**config.mk**
```make
export PLATFORM = asap7
export DESIGN_NAME = mem_bus_rr_sched
export DESIGN_NICKNAME = d
export VERILOG_FILES = /design/src/rtl/mem_bus_rr_sched.sv
export SDC_FILE = /design/constraint.sdc
export NUM_CORES = 1
export LEC_CHECK = 0
export BUFFER_PORTS_ARGS = -buffer_cell BUFx2_ASAP7_75t_R
export CAP_MARGIN = 20
export CORE_ASPECT_RATIO = 0.9
export CORE_UTILIZATION = 52
export CORNER = TC
export CTS_BUF_LIST = BUFx4_ASAP7_75t_R
export CTS_CLUSTER_SIZE = 8
export DETAILED_ROUTE_END_ITERATION = 6
export PLACE_DENSITY = 0.75
export SYNTH_ARGS = -nofsm -noshare
export SYNTH_HDL_FRONTEND = slang
export SYNTH_SLANG_ARGS = --single-unit
```
**constraint.sdc**
```tcl
# times in ps, capacitances in fF
create_clock -name clk_166M66 -period 840 [get_ports clk_166M66]
set_clock_uncertainty 15 [all_clocks]
set_input_delay 84 -clock clk_166M66 [delete_from_list [all_inputs] [get_ports clk_166M66]]
set_output_delay 84 -clock clk_166M66 [all_outputs]
set_load 5 [all_outputs]
```
**src/rtl/mem_bus_rr_sched.sv**
```systemverilog
// Round-robin owner scheduler for the MCU external memory data bus.
// Grants one requester at a time and latches its direction. It inserts a
// turnaround gap between owners and preempts an owner that holds the bus too
// long while other ports wait.
// Optional feature macro: MBA_PRIO_EN makes port 0 urgent. Port 0 always wins
// when it requests and is never preempted. The round-robin pointer then
// covers ports 1..NREQ-1 only.
//
// state | meaning
// IDLE  | no owner, bus released, outputs cleared
// GRANT | one port owns the bus, hold timer watches other requesters
// TURN  | dead cycles between owners, waits for PHY drain
module mem_bus_rr_sched #(
    parameter int NREQ      = 4,
    parameter int TURN_CYC  = 2,
    parameter int MAX_HOLD  = 16,
    parameter int DRAIN_MAX = 3
) (
    input  logic                    clk_166M66,
    input  logic                    mcu_sys_rst,
    input  logic [NREQ-1:0]         i_req,
    input  logic [NREQ-1:0]         i_rw,
    input  logic                    i_status_bus_transmitting,
    output logic [NREQ-1:0]         o_grant,
    output logic [$clog2(NREQ)-1:0] o_owner,
    output logic                    o_data_bus_enable,
    output logic                    o_data_bus_rw,
    output logic                    o_drain_err
);

    localparam int IW       = $clog2(NREQ);
    localparam int TURN_MAX = TURN_CYC - 1 + DRAIN_MAX;
    localparam int HW       = $clog2(MAX_HOLD) + 1;
    localparam int TW       = $clog2(TURN_MAX + 1) + 1;
`ifdef MBA_PRIO_EN
    localparam bit PRIO = 1'b1;
`else
    localparam bit PRIO = 1'b0;
`endif

    typedef enum logic [1:0] {IDLE = 2'd0, GRANT = 2'd1, TURN = 2'd2} state_t;

    state_t            state_q, state_d;
    logic [NREQ-1:0]   grant_q, grant_d;
    logic [IW-1:0]     owner_q, owner_d;
    logic [IW-1:0]     last_q, last_d;
    logic              en_q, en_d;
    logic              rw_q, rw_d;
    logic              drain_q, drain_d;
    logic [HW-1:0]     hold_q, hold_d;
    logic [TW-1:0]     turn_q, turn_d;

    logic              win_vld;
    logic [IW-1:0]     win_idx;
    logic [IW-1:0]     cand;
    logic              others;

    // Round-robin search from last_owner+1 upward; the nearest requester wins.
    always_comb begin
        win_vld = 1'b0;
        win_idx = '0;
        cand    = '0;
        for (int k = NREQ; k >= 1; k--) begin
            cand = IW'((int'(last_q) + k) % NREQ);
            if (i_req[cand] && !(PRIO && cand == '0)) begin
                win_vld = 1'b1;
                win_idx = cand;
            end
        end
        if (PRIO && i_req[0]) begin
            win_vld = 1'b1;
            win_idx = '0;
        end
    end

    // Next-state and registered-output computation for the scheduler FSM.
    always_comb begin
        state_d = state_q;
        grant_d = grant_q;
        owner_d = owner_q;
        last_d  = last_q;
        en_d    = en_q;
        rw_d    = rw_q;
        drain_d = 1'b0;
        hold_d  = hold_q;
        turn_d  = turn_q;
        others  = |(i_req & ~grant_q);

        unique case (state_q)
            IDLE, TURN: begin
                if (state_q == IDLE ||
                    (turn_q >= TW'(TURN_CYC - 1) && !i_status_bus_transmitting) ||
                    turn_q >= TW'(TURN_MAX)) begin
                    // Forced exit while PHY still busy is flagged as a drain error.
                    drain_d = (state_q == TURN) && i_status_bus_transmitting;
                    turn_d  = '0;
                    hold_d  = '0;
                    if (win_vld) begin
                        state_d = GRANT;
                        grant_d = NREQ'(1) << win_idx;
                        owner_d = win_idx;
                        en_d    = 1'b1;
                        rw_d    = i_rw[win_idx];
                        if (!(PRIO && win_idx == '0)) begin
                            last_d = win_idx;
                        end
                    end else begin
                        state_d = IDLE;
                        grant_d = '0;
                        en_d    = 1'b0;
                        rw_d    = 1'b0;
                    end
                end else begin
                    turn_d = turn_q + 1'b1;
                end
            end
            GRANT: begin
                if (!i_req[owner_q] ||
                    (others && hold_q == HW'(MAX_HOLD - 1) && !(PRIO && owner_q == '0))) begin
                    state_d = TURN;
                    grant_d = '0;
                    en_d    = 1'b0;
                    hold_d  = '0;
                    turn_d  = '0;
                end else if (others) begin
                    if (hold_q != HW'(MAX_HOLD - 1)) begin
                        hold_d = hold_q + 1'b1;
                    end
                end else begin
                    hold_d = '0;
                end
            end
            default: begin
                state_d = IDLE;
                grant_d = '0;
                owner_d = '0;
                en_d    = 1'b0;
                rw_d    = 1'b0;
                hold_d  = '0;
                turn_d  = '0;
            end
        endcase
    end

    // State and output registers with synchronous reset.
    always_ff @(posedge clk_166M66) begin
        if (mcu_sys_rst) begin
            state_q <= IDLE;
            grant_q <= '0;
            owner_q <= '0;
            last_q  <= IW'(NREQ - 1);
            en_q    <= 1'b0;
            rw_q    <= 1'b0;
            drain_q <= 1'b0;
            hold_q  <= '0;
            turn_q  <= '0;
        end else begin
            state_q <= state_d;
            grant_q <= grant_d;
            owner_q <= owner_d;
            last_q  <= last_d;
            en_q    <= en_d;
            rw_q    <= rw_d;
            drain_q <= drain_d;
            hold_q  <= hold_d;
            turn_q  <= turn_d;
        end
    end

    assign o_grant           = grant_q;
    assign o_owner           = owner_q;
    assign o_data_bus_enable = en_q;
    assign o_data_bus_rw     = rw_q;
    assign o_drain_err       = drain_q;

endmodule
```
==> results of run 1 <==
-- cell type report --
class / count / area share
timing repair buffer: 19 / 0.0681
inverter: 25 / 0.0573
multi-input combinational: 96 / 0.513
clock buffer: 3 / 0.0150
clock inverter: 1 / 0.00287
sequential: 20 / 0.287
tap: 40 / 0.0573
-- layer usage --
metal,track usage,vias up,wire (µm)
M3,0.142,111,168
M4,0.0253,17,36
M5,0.0181,0,12
M7,0,-,0
M1,-,554,-
M6,0,0,0
M2,0.160,734,129
-- critical path, stage by stage (launching register included) --
cell	delay, ps
DFFHQNx1	72
OR4x1	52
AOI211x1	29
OR4x1	63
AND5x1	55
AO21x1	19
-- synth_stat cells, drive strengths merged, types with 2 or more instances --
cell type  count  share of area
INV           25          0.065
DFFHQN        20           0.33
NAND2         12          0.062
AO21          11          0.055
OR4            9          0.054
AND3           7          0.034
AOI21          7          0.046
NOR2           7          0.034
OA21           6          0.034
AND2           5          0.024
BUF            5          0.026
OA211          4          0.026
AND4           3          0.018
AND5           3          0.020
AO221          3          0.024
AOI211         3          0.029
OR2            3          0.015
AOI221         2          0.023
AOI22          2          0.016
OR3            2         0.0098
-- metrics by stage --
| step | worst slack [ps] | power [mW] | hold slack [ps] | util | cells |
|---|---|---|---|---|---|
| after CTS | 524 | 0.0807 | 40.1 | 0.612 | 204 |
| final | 522 | 0.0807 | 39.7 | 0.612 | 204 |
| after detailed placement | 489 | 0.0657 | 40.2 | 0.601 | 200 |
| after floorplan | 555 | 0.0614 | 37.4 | - | 146 |
| after global placement | 495 | 0.0655 | 39.6 | 0.601 | 200 |
| after global routing | 514 | 0.0832 | 41.3 | 0.612 | 204 |
-- cell families (layout without fill, tap and decap cells) --
kind of cell,after synthesis,in the layout,synth area share
AOI/OAI and AO/OA,43,43,0.295
buffers and inverters,30,48,0.0912
DFF,20,20,0.326
and+or+nand+nor,53,53,0.288
-- final timing paths --
path	startpoint	to	slack, ps
max	hold_q[0]	o_grant[0]	522
min reg2reg	hold_q[4]	hold_q[4]	40
max reg2reg	hold_q[0]	o_grant[0]	522
min	hold_q[4]	hold_q[4]	40
-- flip-flops by register name (all words and copies together), names as in the netlist --
name,count
state_q,2
turn_q,3
o_grant,4
o_drain_err,1
o_owner,2
o_data_bus_rw,1
hold_q,5
last_q,2
-- power by group through the flow --
stage	sequential [mW]	clock [mW]	combinational [mW]
3_3_place_gp	0.0374	0	0.0281
6_report	0.0362	0.0160	0.0285
2_1_floorplan	0.0359	0	0.0255
5_1_grt	0.0365	0.0171	0.0296
4_1_cts	0.0362	0.0162	0.0283
3_5_place_dp	0.0374	0	0.0282
==> reports/summary.txt, run 1 <==
Post-Syn Area -> 17.9 µm²
Avg Synthesized Cell Area -> 0.123 µm²
CP arrival -> 346 ps
Worst VDD drop -> 1200 µV
Initial drt markers -> 30
CTS root buf -> BUFx4
GRT Total Usage -> 0.0705
Post-route DRC -> 0
Grt ovf -> 0
Post-CTS Resized -> 0
Gpl congestion -> 0.476
Die area -> 61.9 µm²
Leakage power -> 15.9 nW
Drt pass-1 iters -> 2
Post-Syn Instances -> 146
Clock network fraction of total power -> 0.199
Fin area -> 20.4 µm²
Clock Pin Slew Worst Setup and Hold Paths -> 23 ps
Largest net degree at the start of global routing -> 12
ANT cells -> 0
Core ar. -> 33.2 µm²
Hold path depth -> 1
Syn nets -> 157
CTS Hold Buffers Added -> 0
Yosys Warn Count -> 1
Gate power share -> 0.353
FFs w/ async S/R, synth -> 0
Post-layout min period -> 318 ps
First-pass GRT wire length -> 558 µm
RSZ-0062 raised after global routing -> false
Ports -> 20
Final Hold Fails -> 0
Ys flop type -> DFFHQNx1
Sw frac -> 0.369
Placed cell area -> 20.0 µm²
Worst skew pair latency -> 53 ps
Row Count -> 20
HP Class -> reg -> reg
Share of cells above drive strength 1 -> 0.305
Crit-path max FO -> 11
Antenna Nets Post-Route -> 0
Die outline width -> 8.19 µm
Highest clock rate -> 3150 MHz
Sequential Area -> 5.83 µm²
Die height -> 7.57 µm
Final setup violation count -> 0
Clk buf depth -> 2
Routed vias -> 1416
Leading cell types in the layout, fill and taps excluded -> INVx1 (23), DFFHQNx1 (20), BUFx2 (19), NAND2x1 (11), AO21x1 (10)
Final Cycle Share -> 0.379
Final number of max-transition violations -> 0
Worst r2r path cells -> 5
Area growth, synth to finish -> 13.7%
DR vias/cell -> 6.94
Detailed Route WL -> 346 µm
Status -> completed
CP endpoint kind -> register
Drt wl/cell -> 1.70 µm
Pint -> 0.0510 mW
TNS Setup -> 0 ps
Synth cell types -> 35
CTS sink cnt -> 20
Num CTS Buffers -> 3
Psw -> 0.0298 mW
Worst endpoint required time -> 868 ps
Kind of critical path -> reg -> reg
Starting Density -> 0.539
Post-CTS setup buffers -> 0
Nets -> 176
Max_cap viols -> 0
Commonest non-fill, non-tap cell in the layout -> INVx1
# port buffers -> 19
Sequential share of power -> 0.449
Slew Limit Headroom -> 0.670
Hpwl dp -> 271 µm
Fillers -> 170
Sequential fraction of the synthesis area -> 0.326
CP startpoint kind -> register
Worst-Margin Slew -> 106 ps
Flops & latches, synth -> 20
Area of the multi-input gates -> 10.4 µm²
CTS tree -> done
Vias in the first global route -> 1272
Cell Pwr Density -> 3970 nW/µm²
H-tree levels -> 1
Note: power is estimated with default switching activity, not from simulation.
==> run 2, diff against run 1 <==
--- a/config.mk
+++ b/config.mk
@@ -13,7 +13,7 @@
 export CTS_BUF_LIST = BUFx4_ASAP7_75t_R
 export CTS_CLUSTER_SIZE = 8
 export DETAILED_ROUTE_END_ITERATION = 6
-export PLACE_DENSITY = 0.75
+export PLACE_DENSITY = 0.78
 export SYNTH_ARGS = -nofsm -noshare
 export SYNTH_HDL_FRONTEND = slang
 export SYNTH_SLANG_ARGS = --single-unit
==> constraint.sdc (replaced) <==
# times in ps, capacitances in fF
create_clock -name clk_166M66 -period 280 [get_ports clk_166M66]
set_clock_uncertainty 15 [all_clocks]
set_input_delay 28 -clock clk_166M66 [delete_from_list [all_inputs] [get_ports clk_166M66]]
set_output_delay 28 -clock clk_166M66 [all_outputs]
set_load 5 [all_outputs]
==> run 2 against run 1 <==
- clock power rose to 3.1 times the previous value
- hold slack got worse by 37 ps
- sequential share of layout area decreased by 3.3 points
- utilization up 7.9 points
- power grew to 3.2 times the previous value
- critical endpoint is now turn_q[2]
- flip-flop and latch count unchanged
- non-clock buffer count up 29
- via count increased by 4.2%
- sequential power rose to 2.9 times the previous value
- critical path depth unchanged
- die area is the same
- critical path type unchanged
==> reports/summary.txt, run 2 (synthesis gave the netlist of run 1 again) <==
Final Non-Filler Cells -> 233 (+14%)
Clock Pin Slew Worst Setup and Hold Paths -> 24 ps (about the same)
Hold path depth -> 3 (+2)
DR vias/cell -> 6.33 (-8.8%)
Min-delay src -> mcu_sys_rst
Area growth, synth to finish -> 28.4%
Worst skew pair latency -> 53 ps (about the same)
Post-layout min period -> 271 ps (-46.5 ps)
Routed vias -> 1475 (+4.2%)
CP endpoint kind -> register
Num CTS Buffers -> 3 (unchanged)
Die height -> 7.57 µm (unchanged)
Worst endpoint required time -> 316 ps (-552 ps)
Final number of max-transition violations -> 0 (unchanged)
First-pass GRT wire length -> 610 µm (+9.3%)
Worst r2r path cells -> 5 (unchanged)
Gpl congestion -> 0.475 (-0.15%)
Final Hold Fails -> 0 (unchanged)
Largest net degree at the start of global routing -> 12 (unchanged)
Routed wl M4 -> 31 µm (-14%)
HP Class -> in -> reg
CTS tree -> done
Post-Place Setup Slack -> 4.30 ps (-485 ps)
Status -> completed
WL M2 -> 143 µm (+11%)
Clk buf depth -> 2 (unchanged)
Leading cell types in the layout, fill and taps excluded -> BUFx3 (25), INVx1 (23), BUFx2 (21), DFFHQNx1 (20), NAND2x1 (11)
Hold EP -> state_q[0]
Detailed Route WL -> 368 µm (+6.4%)
Drt wl/cell -> 1.58 µm (-6.9%)
Grt ovf -> 0 (unchanged)
Die area -> 61.9 µm² (unchanged)
RSZ-0062 raised after global routing -> false
Kind of critical path -> reg -> reg
Starting Density -> 0.539 (unchanged)
Initial drt markers -> 27 (-10%)
Inst Count DP -> 227 (+14%)
M3 Wirelength -> 177 µm (+5.4%)
Core ar. -> 33.2 µm² (unchanged)
R2r startpoint -> o_owner[1]
TNS Setup -> 0 ps (unchanged)
Highest clock rate -> 3680 MHz (+17%)
GRT Total Usage -> 0.0762 (+0.00565)
Die outline width -> 8.19 µm (unchanged)
Worst r2r dst -> turn_q[2]
Ports -> 20 (unchanged)
Final Cycle Share -> 0.969 (+0.591)
H-tree levels -> 1 (unchanged)
Worst VDD drop -> 3940 µV (+230%)
Share of cells above drive strength 1 -> 0.415 (+0.110)
Final setup violation count -> 0 (unchanged)
Drt pass-1 iters -> 2 (unchanged)
# port buffers -> 19 (unchanged)
CTS sink cnt -> 20 (unchanged)
Leakage power -> 20.9 nW (+31%)
CP startpoint kind -> register
Max reg flops -> 5 (unchanged)
ANT cells -> 0 (unchanged)
CTS root buf -> BUFx4
Post-route DRC -> 0 (unchanged)
Nets -> 205 (+16%)
Hpwl dp -> 305 µm (+12%)
Most flop-heavy register -> hold_q
Reg-to-reg setup timing slack -> 9 ps (-513 ps)
Slew Limit Headroom -> 0.816 (+0.147)
Max_cap viols -> 0 (unchanged)
CP arrival -> 307 ps (-39 ps)
Cell Pwr Density -> 11400 nW/µm² (+190%)
Final WS setup -> 8.59 ps (-513 ps)
Commonest non-fill, non-tap cell in the layout -> BUFx3
Final core occ -> 0.692 (+0.0794)
Crit-path max FO -> 6 (-5)
Post-CTS setup buffers -> 0 (unchanged)
Vias in the first global route -> 1444 (+14%)
Antenna Nets Post-Route -> 0 (unchanged)
Worst-Margin Slew -> 58.9 ps (-46.9 ps)
Hold WS -> 2.53 ps (-37.1 ps)
Row Count -> 20 (unchanged)
[run 2: cell types whose count changed in the layout (fill, tap and decap cells not counted), sizes merged]
cell | previous run | this run
BUF | 22 | 51
[run 2: final cells by class]
| type | instances | area (µm²) |
|---|---|---|
| timing repair buffer | 48 | 4.01 |
| sequential | 20 | 5.83 |
| clock buffer | 3 | 0.306 |
| tap | 40 | 1.17 |
| clock inverter | 1 | 0.0583 |
| multi-input combinational | 96 | 10.5 |
| fill | 162 | 10.2 |
| inverter | 25 | 1.17 |
[run 2: power breakdown]
part           switching, mW  internal, mW  total [mW]
Sequential           0.00797        0.0969       0.105
Clock                 0.0287        0.0204      0.0492
Combinational         0.0568        0.0502       0.107
Total                 0.0935         0.167       0.261
[run 2: worst max-delay path: stages (launching register included)]
cell and delay, ps:
DFFHQNx1 70, OA211x2 52, OR4x2 60, BUFx6f 26
AND3x1 16, OA211x2 30
[run 2: metal layers]
layer  part of all wire  vias to the layer above  GRT usage
M1                    -                      612          -
M2                 0.39                      768      0.175
M3                 0.48                       78      0.151
M4                0.084                       17     0.0147
M5                0.041                        0     0.0328
M6                    0                        0          0
M7                    0                        -          0
[run 2: how the worst max path moves through the flow]
| stage | from | end | slack, ps | depth (start not counted) |
|---|---|---|---|---|
| 6_report | o_owner[1] | turn_q[2] | 9 | 5 |
| 2_1_floorplan | o_owner[1] | hold_q[2] | 0.4 | 6 |
| 3_3_place_gp | o_owner[1] | o_grant[3] | 8 | 5 |
| 4_1_cts | o_owner[0] | turn_q[2] | 4 | 6 |
| 3_5_place_dp | o_owner[1] | hold_q[1] | 4 | 5 |
| 5_1_grt | o_owner[0] | turn_q[2] | 4 | 6 |
[run 2: stage by stage]
stage / power [mW] / cell area (µm²)
2_1_floorplan: 0.184 / 17.9
3_3_place_gp: 0.213 / 22.5
3_5_place_dp: 0.215 / 22.5
4_1_cts: 0.261 / 23.0
5_1_grt: 0.268 / 23.0
6_report: 0.261 / 23.0
[run 2: what timing repair did]
item	in CTS	in global routing
hold endpoints to repair	5	0
setup endpoints to repair	0	2
hold buffers	2	0
gates resized for setup	0	1
==> run 3, diff against run 2 <==
--- a/config.mk
+++ b/config.mk
@@ -5,6 +5,7 @@
 export SDC_FILE = /design/constraint.sdc
 export NUM_CORES = 1
 export LEC_CHECK = 0
+export ABC_AREA = 1
 export BUFFER_PORTS_ARGS = -buffer_cell BUFx2_ASAP7_75t_R
 export CAP_MARGIN = 20
 export CORE_ASPECT_RATIO = 0.9
@@ -13,7 +14,7 @@
 export CTS_BUF_LIST = BUFx4_ASAP7_75t_R
 export CTS_CLUSTER_SIZE = 8
 export DETAILED_ROUTE_END_ITERATION = 6
-export PLACE_DENSITY = 0.78
+export PLACE_DENSITY = 0.77
 export SYNTH_ARGS = -nofsm -noshare
 export SYNTH_HDL_FRONTEND = slang
 export SYNTH_SLANG_ARGS = --single-unit
==> run 3 against run 2 <==
- non-clock buffer count grew 9
- via count grew 4.5%
- the flow now finishes with violations (setup timing)
- die area grew 9.1%
==> reports/summary.txt, run 3 <==
CP arrival -> 330 ps (+23 ps)
Crit-path max FO -> 5 (-1)
Most flop-heavy register -> hold_q
Avg Synthesized Cell Area -> 0.117 µm² (-4.7%)
Nets -> 242 (+18%)
Post-Syn Area -> 20.1 µm² (+12%)
Clk buf depth -> 2 (unchanged)
Yosys Warn Count -> 1 (unchanged)
Failing checks -> setup timing
Final WS setup -> -24.3 ps (-32.8 ps)
Initial drt markers -> 14 (-48%)
Compound-gate portion of the synthesized area -> 0.268 (-0.0265)
First-pass GRT wire length -> 656 µm (+7.5%)
CTS tree -> done
Post-synth top cells -> INVx1 (28), NAND2x1 (25), DFFHQNx1 (20)
Core ar. -> 36.7 µm² (+11%)
Final Cycle Share -> 1.09 (+0.117)
Area growth, synth to finish -> 31.0%
Kind of critical path -> reg -> reg
H-tree levels -> 1 (unchanged)
Main combinational cell family by area after synthesis -> simple AND/OR/NAND/NOR gates
Highest clock rate -> 3290 MHz (-11%)
Worst r2r dst -> last_q[0]
Clock Pin Slew Worst Setup and Hold Paths -> 23 ps (about the same)
Yosys top cell area share -> 0.290 (-0.0357)
Detailed Route WL -> 380 µm (+3.3%)
Gpl congestion -> 0.540 (+14%)
Most common cell in the netlist -> INVx1
Syn nets -> 183 (+17%)
Vias in the first global route -> 1597 (+11%)
Post-Place Setup Slack -> -21.7 ps (-26.0 ps)
Post-Syn Instances -> 172 (+18%)
Worst-Margin Slew -> 69.0 ps (+10.1 ps)
Flops & latches, synth -> 20 (unchanged)
Sequential Area -> 5.85 µm² (+0.25%)
R2r startpoint -> last_q[0]
Die area -> 67.6 µm² (+9.1%)
WL M2 -> 142 µm (-0.70%)
Fillers -> 194 (+20%)
# port buffers -> 19 (unchanged)
TNS Setup -> -127 ps (-127 ps)
RSZ-0062 raised after global routing -> true
Die outline width -> 8.55 µm (+4.5%)
Reg-to-reg setup timing slack -> -24 ps (-33 ps)
Worst setup startpoint -> last_q[0]
Row Count -> 21 (+5.0%)
Synth cell types -> 28 (-20%)
Adder and majority cell fraction of the synthesized area -> 0 (unchanged)
Worst endpoint required time -> 306 ps (-10 ps)
Slew Limit Headroom -> 0.784 (-0.0316)
Antenna Nets Post-Route -> 0 (unchanged)
HP Class -> in -> reg
CTS root buf -> BUFx4
Ports -> 20 (unchanged)
Post-route DRC -> 0 (unchanged)
Drt wl/cell -> 1.40 µm (-12%)
Cell type with the largest total area after synthesis -> DFFHQNx1
Simple logic cell fraction of the synthesized area -> 0.315 (+0.0272)
Setup crit end -> last_q[0]
Share of cells above drive strength 1 -> 0.404 (-0.0102)
Final Total Pwr -> 0.680 mW (+160%)
Post-layout min period -> 304 ps (+32.8 ps)
Worst r2r path cells -> 8 (+3)
Routed vias -> 1541 (+4.5%)
FFs w/ async S/R, synth -> 0 (unchanged)
Inst Count DP -> 262 (+15%)
Routed wl M4 -> 20 µm (-35%)
CP startpoint kind -> register
Num CTS Buffers -> 3 (unchanged)
GRT Total Usage -> 0.0744 (-0.00181)
Status -> complete, but fails checks
CP endpoint kind -> register
Grt ovf -> 0 (unchanged)
Area of the multi-input gates -> 12.5 µm² (+20%)
Largest net degree at the start of global routing -> 12 (unchanged)
Cell Pwr Density -> 25800 nW/µm² (+130%)
Ys flop type -> DFFHQNx1
Worst skew pair latency -> 52 ps (about the same)
Max_cap viols -> 0 (unchanged)
Final number of max-transition violations -> 0 (unchanged)
Post-synthesis xor/xnor area fraction -> 0.0254 (+0.0254)
DR vias/cell -> 5.67 (-11%)
Drt pass-1 iters -> 3 (+1)
M3 Wirelength -> 207 µm (+17%)
Leading cell types in the layout, fill and taps excluded -> BUFx3 (34), INVx1 (28), BUFx2 (22), NAND2x1 (21), DFFHQNx1 (19)
Commonest non-fill, non-tap cell in the layout -> BUFx3
Final Hold Fails -> 0 (unchanged)
Starting Density -> 0.547 (+0.00863)
Top area cells in the synthesized netlist -> DFFHQNx1 (29%), NAND2x1 (11%), OAI21x1 (8.1%)
Final Non-Filler Cells -> 272 (+17%)
Final core occ -> 0.717 (+0.0250)
Die height -> 7.90 µm (+4.4%)
Sequential fraction of the synthesis area -> 0.290 (-0.0357)
Max reg flops -> 5 (unchanged)
Worst VDD drop -> 8290 µV (+110%)
Hpwl dp -> 327 µm (+7.3%)
Leakage power -> 23.3 nW (+12%)
CTS sink cnt -> 20 (unchanged)
Final setup violation count -> 10 (+10)
ANT cells -> 0 (unchanged)
## run 3: cell types whose count changed after synthesis, sizes merged, moves of 6 or more
| cell | before | now |
|---|---|---|
| AO21 | 11 | 5 |
| INV | 25 | 34 |
| NAND2 | 12 | 25 |
| NOR2 | 7 | 21 |
| OAI21 | 1 | 14 |
| OR4 | 9 | 0 |
## run 3: metrics by stage
| step | area, µm² | hold WS (ps) |
|---|---|---|
| 6_report | 26.3 | 0.422 |
| 5_1_grt | 26.3 | 0.805 |
| 4_1_cts | 26.1 | 1.37 |
| 3_5_place_dp | 25.5 | 43.1 |
| 3_3_place_gp | 25.5 | 42.6 |
| 2_1_floorplan | 20.4 | 23.5 |
## run 3: cells by family (layout without fill, tap and decap cells)
logic type                count (synthesis)  count (layout)
DFF                                      20              20
and+or+nand+nor                          66              66
xor gates and xnor gates                  3               3
buffers and inverters                    37              95
AOI/OAI and AO/OA                        46              46
## run 3: timing repair
item / in CTS / in global routing
pin swaps: 1 / 10
gates cloned: 0 / 1
gates resized for setup: 0 / 1
setup endpoints to repair: 9 / 12
hold buffers: 3 / 0
endpoints found under the hold margin: 6 / 0
setup buffers: 0 / 2
## run 3: final cells by class
| type | instances | share of cell area |
|---|---|---|
| Multi-Input combinational cell | 115 | 0.476 |
| Sequential cell | 20 | 0.222 |
| Timing Repair Buffer | 57 | 0.179 |
| Inverter | 34 | 0.0620 |
| Tap cell | 42 | 0.0465 |
| Clock buffer | 3 | 0.0116 |
| Clock inverter | 1 | 0.00221 |
## run 3: power by group
| part | leakage (nW) | switching, mW | total (mW) | internal [mW] |
|---|---|---|---|---|
| Clock | 0.409 | 0.0264 | 0.0468 | 0.0204 |
| Combinational | 18.4 | 0.275 | 0.489 | 0.214 |
| Sequential | 4.48 | 0.0189 | 0.144 | 0.126 |
| Total | 23.3 | 0.320 | 0.680 | 0.360 |
## run 3: per-layer routing
| layer | track usage | share of wire | up-vias |
|---|---|---|---|
| M7 | 0 | 0 | - |
| M1 | - | - | 660 |
| M3 | 0.180 | 0.54 | 51 |
| M6 | 0 | 0 | 0 |
| M5 | 0.0161 | 0.026 | 0 |
| M4 | 0.0190 | 0.053 | 13 |
| M2 | 0.142 | 0.37 | 817 |
## run 3: worst min-delay path by stage
stage | endpoint | start | slack [ps] | cells after the start
after floorplan | o_drain_err | i_status_bus_transmitting | 24 | 1
after global placement | o_drain_err | i_status_bus_transmitting | 43 | 2
after detailed placement | o_drain_err | i_status_bus_transmitting | 43 | 2
after CTS | o_data_bus_rw | i_rw[2] | 1 | 5
after global routing | o_data_bus_rw | i_rw[0] | 0.8 | 5
final | o_data_bus_rw | i_rw[0] | 0.4 | 5
## run 3: worst max-delay path, stage by stage (launching register included)
cell and delay (ps):
DFFHQNx1 60, BUFx6f 27, XNOR2x1 31, OAI21x1 18
OAI21x1 20, AOI211x1 32, NOR2x2 27, OR3x1 42
NAND3x1 16
